`src/rtl/qos_emisor.sv`:
```
`default_nettype none
// ============================================================================
// Module      : qos_emisor
// Description : Upstream transmitter for the qos ingress. Holds one word per
//               virtual channel, arbitrates round-robin among eligible VCs,
//               honours pausa/continuar flow control and retransmits words
//               rejected through error_full.
// Revision    : 1.0 - initial release
// ============================================================================
module qos_emisor #(
  parameter int QUEUE_QUANTITY = 4,
  parameter int BUF_WIDTH      = 3,
  parameter int CNT_BITS       = 16
) (
  input  logic                                     clk,
  input  logic                                     rst,
  input  logic                                     enb,
  input  logic [QUEUE_QUANTITY-1:0]                src_valid,
  input  logic [QUEUE_QUANTITY*(BUF_WIDTH+1)-1:0]  src_data,
  output logic [QUEUE_QUANTITY-1:0]                src_ready,
  input  logic [QUEUE_QUANTITY-1:0]                pausa,
  input  logic [QUEUE_QUANTITY-1:0]                continuar,
  input  logic [QUEUE_QUANTITY-1:0]                error_full,
  output logic                                     push,
  output logic [$clog2(QUEUE_QUANTITY)-1:0]        vc_id,
  output logic [BUF_WIDTH:0]                       data_word,
  output logic [QUEUE_QUANTITY-1:0]                vc_pausado,
  output logic                                     idle,
  output logic [CNT_BITS-1:0]                      words_sent
);

  localparam int c_DW = BUF_WIDTH + 1;
  localparam int c_VW = $clog2(QUEUE_QUANTITY);

  // Per-VC holding slot life cycle
  typedef enum logic [1:0] {
    VACIO    = 2'd0,
    LLENO    = 2'd1,
    ENVIADO  = 2'd2,
    CONFIRMA = 2'd3
  } slot_e;

  slot_e                     slot_q [QUEUE_QUANTITY];
  slot_e                     slot_d [QUEUE_QUANTITY];
  logic [c_DW-1:0]           data_q [QUEUE_QUANTITY];
  logic [c_DW-1:0]           data_d [QUEUE_QUANTITY];
  logic [QUEUE_QUANTITY-1:0] pausado_q, pausado_d;
  logic [c_VW-1:0]           ptr_q, ptr_d;
  logic                      push_q;
  logic [c_VW-1:0]           vc_id_q;
  logic [c_DW-1:0]           data_word_q;
  logic [CNT_BITS-1:0]       words_sent_q;

  logic [QUEUE_QUANTITY-1:0] w_cand;
  logic                      w_grant_any;
  logic [c_VW-1:0]           w_grant_vc;
  logic [c_VW-1:0]           w_idx;
  logic                      w_confirm;

  // A VC competes only while it holds an unsent word, is not paused and enb is high
  always_comb begin
    w_cand = '0;
    for (int v = 0; v < QUEUE_QUANTITY; v++) begin
      w_cand[v] = enb && (slot_q[v] == LLENO) && !pausado_q[v];
    end
  end

  // Round-robin search starting at the pointer, ascending with wrap
  always_comb begin
    w_grant_any = 1'b0;
    w_grant_vc  = '0;
    w_idx       = '0;
    ptr_d       = ptr_q;
    for (int i = 0; i < QUEUE_QUANTITY; i++) begin
      w_idx = c_VW'((int'(ptr_q) + i) % QUEUE_QUANTITY);
      if (!w_grant_any && w_cand[w_idx]) begin
        w_grant_any = 1'b1;
        w_grant_vc  = w_idx;
      end
    end
    if (w_grant_any) begin
      ptr_d = c_VW'((int'(w_grant_vc) + 1) % QUEUE_QUANTITY);
    end
  end

  // Slot next-state, data capture, pause flags and confirm detection
  always_comb begin
    pausado_d = pausado_q;
    w_confirm = 1'b0;
    for (int v = 0; v < QUEUE_QUANTITY; v++) begin
      slot_d[v] = slot_q[v];
      data_d[v] = data_q[v];
    end
    for (int v = 0; v < QUEUE_QUANTITY; v++) begin
      // pausa dominates continuar when both arrive together
      if (pausa[v]) begin
        pausado_d[v] = 1'b1;
      end else if (continuar[v]) begin
        pausado_d[v] = 1'b0;
      end
      case (slot_q[v])
        VACIO: begin
          if (src_valid[v]) begin
            slot_d[v] = LLENO;
            data_d[v] = src_data[v*c_DW +: c_DW];
          end
        end
        LLENO: begin
          if (w_grant_any && (w_grant_vc == c_VW'(v))) begin
            slot_d[v] = ENVIADO;
          end
        end
        ENVIADO: begin
          slot_d[v] = CONFIRMA;
        end
        CONFIRMA: begin
          if (error_full[v]) begin
            // Rejected word stays held and the VC waits for continuar
            slot_d[v]    = LLENO;
            pausado_d[v] = 1'b1;
          end else begin
            slot_d[v] = VACIO;
            w_confirm = 1'b1;
          end
        end
        default: slot_d[v] = VACIO;
      endcase
    end
  end

  // Slot, pause flag and arbiter pointer registers
  always_ff @(posedge clk or negedge rst) begin
    if (!rst) begin
      for (int v = 0; v < QUEUE_QUANTITY; v++) begin
        slot_q[v] <= VACIO;
        data_q[v] <= '0;
      end
      pausado_q <= '0;
      ptr_q     <= '0;
    end else begin
      for (int v = 0; v < QUEUE_QUANTITY; v++) begin
        slot_q[v] <= slot_d[v];
        data_q[v] <= data_d[v];
      end
      pausado_q <= pausado_d;
      ptr_q     <= ptr_d;
    end
  end

  // Registered ingress interface and confirmed-word counter
  always_ff @(posedge clk or negedge rst) begin
    if (!rst) begin
      push_q       <= 1'b0;
      vc_id_q      <= '0;
      data_word_q  <= '0;
      words_sent_q <= '0;
    end else begin
      push_q <= w_grant_any;
      if (w_grant_any) begin
        vc_id_q     <= w_grant_vc;
        data_word_q <= data_q[w_grant_vc];
      end
      words_sent_q <= words_sent_q + {{(CNT_BITS-1){1'b0}}, w_confirm};
    end
  end

  // Ready and idle status derived from registered state
  always_comb begin
    src_ready = '0;
    for (int v = 0; v < QUEUE_QUANTITY; v++) begin
      src_ready[v] = (slot_q[v] == VACIO);
    end
    idle = (&src_ready) && !push_q;
  end

  assign push       = push_q;
  assign vc_id      = vc_id_q;
  assign data_word  = data_word_q;
  assign vc_pausado = pausado_q;
  assign words_sent = words_sent_q;

endmodule
`default_nettype wire

```
`config.mk`:
```
export PLATFORM = asap7
export DESIGN_NAME = qos_emisor
export DESIGN_NICKNAME = d
export VERILOG_FILES = /design/src/rtl/qos_emisor.sv
export SDC_FILE = /design/constraint.sdc
export NUM_CORES = 1
export LEC_CHECK = 0
export ABC_AREA = 1
export BUFFER_PORTS_ARGS = -buffer_cell BUFx2_ASAP7_75t_R
export CORE_MARGIN = 2
export CORE_UTILIZATION = 61
export CORNER = BC
export DETAILED_ROUTE_END_ITERATION = 10
export HOLD_SLACK_MARGIN = 15.0
export PLACE_DENSITY = 0.88
export SETUP_SLACK_MARGIN = 20.0
export SLEW_MARGIN = 15
export SYNTH_ARGS = -nofsm -noshare
export SYNTH_HDL_FRONTEND = slang
export SYNTH_SLANG_ARGS = --single-unit
```
`constraint.sdc`:
```
# times in ps, capacitances in fF
create_clock -name clk -period 664 [get_ports clk]
set_clock_uncertainty 15 [all_clocks]
set_input_delay 66.4 -clock clk [delete_from_list [all_inputs] [get_ports clk]]
set_output_delay 66.4 -clock clk [all_outputs]
set_load 2 [all_outputs]
```
==> results.cfg <==
[status]
status = complete, no violations

[worst_setup_path]
endpoint = data_word[1]
start_kind = flip-flop
endpoint_kind = flip-flop
r2r_start = ptr_q[0]
crit_arrival_ps = 367
cp.required_ps = 679
cp-startpoint = ptr_q[0]
r2r_slack_ps = 312
ff2ff_path_depth = 10
critPathKind = reg -> reg
reg2reg_to = data_word[1]
path_max_fanout = 16

[global_routing]
grt_util_all_layers_pct = 6.76
grt_pass1_wl_mm = 1.44
overflow = 0
first_global_vias = 3026
grt_max_degree = 54

[pwr]
ir_drop_mv = 4.43
leakage_nw = 26.4
powerDensity_nw_per_um2 = 15800

[sta]
hold_viol_final = 0
drv_slew = 0
fmax_mhz = 2840
fin_crit_ps = 352
rsz0062_at_grt = no
tightest_slew_ps = 193
setup_viol = 0
fin_tns_setup_ps = 0
slew-limit-headroom_pct = 39.6
min_period_over_period_pct = 53.0

[route]
via_per_inst = 6.10
wl_per_cell_um = 1.72
wirelength_um = 889
drt-initial-drc-count = 111
num_vias = 3152
firstDrtPassIters = 4
ant_nets = 0
drc = 0

[clock_tree]
cts_root_buf = BUFx2
cts_buffer_depth = 2
htreeDepth = 2
cts_made_buffers = 5
postCtsSetupBuffers = 0
clk_latency_ps = 45
cts_tree = built
clock_sinks = 53
path_clk_slew_ps = 40
ctsResizeCount = 0
cts_hold_buf = 2

[placement]
numPortBuffers = 66
place_congestion = 0.598
dp_hpwl_um = 711
placed_area_sq_um = 53.2

[layout]
fin_nets = 489
fillers = 360
final_area_sq_um = 55.1
utilization_pct = 77.7
layout_commonest_cell = BUFx2
final_cell_mix = BUFx2 (85), INVx1 (58), DFFASRHQNx1 (53), TIEHIx1 (53), NAND2x1 (40)
drive_gt1_share_pct = 29.5
area_growth_pct = 23.2
antenna_cells = 0

[die]
die_w_um = 12.6
start_util_pct = 63.1
row_count = 31
io_pins = 67
dieArea_sq_um = 158
dieHeight_um = 12.6
core_area_sq_um = 71.0

[logic_synthesis]
synthCells = 317
yosysTopAreaCellShare_pct = 44.9
netlist_area_sq_um = 44.7
ys_top_cells_by_area = DFFASRHQNx1 (45%), NAND2x1 (7.8%), AOI21x1 (6.0%)
ys_seq_area_share_pct = 44.9
ys_seq_elements = 53
ys_types = 28
yosysTopAreaCell = DFFASRHQNx1
yosysWarnings = 1
syn_area_per_cell_sq_um = 0.141

[worst_hold_path]
min_path_type = in -> reg

[run]
maxCapViolations = 0
-- through the flow --
stage / hold slack, ps / setup WS [ps] / std cells / power, W
4_1_cts: 15.1 / 314 / 505 / 0.000873
2_1_floorplan: 23.2 / 395 / 369 / 0.000742
6_report: 16.1 / 312 / 517 / 0.000873
3_3_place_gp: 24.9 / 331 / 495 / 0.000805
5_1_grt: 15.0 / 300 / 517 / 0.000908
3_5_place_dp: 25.6 / 322 / 495 / 0.000816
-- cell families after synthesis --
kind of cell,share of synthesized area [%]
AO/OA/AOI/OAI,19.9
buffers and inverters,7.75
XOR/XNOR,5.05
flip-flops,44.9
AND/OR/NAND/NOR,22.3
other,0.0978
-- state kept, by name, summed over array words and instances, names as in the netlist --
| name | flops |
|---|---|
| data_word | 4 |
| data_q | 16 |
| push | 1 |
| vc_id | 2 |
| words_sent | 16 |
| ptr_q | 2 |
| vc_pausado | 4 |
| slot_q | 8 |
-- synth_stat cells --
library cell	number
INVx1	58
DFFASRHQNx1	53
NAND2x1	40
NOR2x1	29
AOI21x1	23
OAI21x1	22
OA21x2	16
AND3x1	13
XOR2x2	13
AO21x1	11
AND2x2	7
AO221x1	4
NAND3x1	4
NOR3x1	4
NAND2x2	3
AND5x1	2
AOI22x1	2
INVx2	2
INVx3	2
AND2x4	1
AOI211x1	1
BUFx12f	1
BUFx6f	1
INVx6	1
INVx8	1
OR4x1	1
TIEHIx1	1
XOR2x1	1
-- final cells by class --
class,count,area (sq um),share of cell area (%)
inverters,64,3.06,5.55
well taps,62,1.81,3.28
multi-input cells,197,21.1,38.3
repair buffers,80,5.83,10.6
flip-flops and latches,53,20.1,36.4
clock buffers,5,0.365,0.661
tie cells,53,2.32,4.20
clock inverters,3,0.525,0.952
-- metal layers --
layer	vias to the layer above	routed length [um]	track usage [%]	share of wire, %
M3	184	454	13.8	51
M5	0	54	2.89	6.1
M4	52	83	2.53	9.3
M7	-	0	0	0
M2	1694	296	13.7	33
M1	1222	-	-	-
M6	0	0	0	0
-- worst max-delay path, stage by stage, from the launching register on --
cell and delay, ps:
DFFASRHQNx1 89, XOR2x1 40, AOI21x1 18, NOR2x1 19, INVx1 17, AOI21x1 12
AOI21x1 60, NAND2x2 28, OAI21x1 16, NOR2x1 11, AOI21x1 10
-- where the power goes --
group	switching [W]	total, W	leakage [nW]	internal (W)
registers	0.0000548	0.000259	6.43	0.000204
logic	0.000337	0.000556	19.6	0.000220
clock network	0.0000435	0.0000585	0.464	0.0000150
total	0.000435	0.000873	26.4	0.000438
-- worst min path at each step --
stage / start / cells past startpoint / endpoint / slack (ps)
3_5_place_dp: vc_id[0] / 1 / vc_id[0] / 26
5_1_grt: error_full[2] / 2 / vc_pausado[2] / 15
3_3_place_gp: vc_id[0] / 1 / vc_id[0] / 25
2_1_floorplan: vc_id[0] / 1 / vc_id[0] / 23
4_1_cts: pausa[3] / 2 / vc_pausado[3] / 15
6_report: error_full[2] / 2 / vc_pausado[2] / 16
No activity file was read; power rests on OpenSTA's default activity.
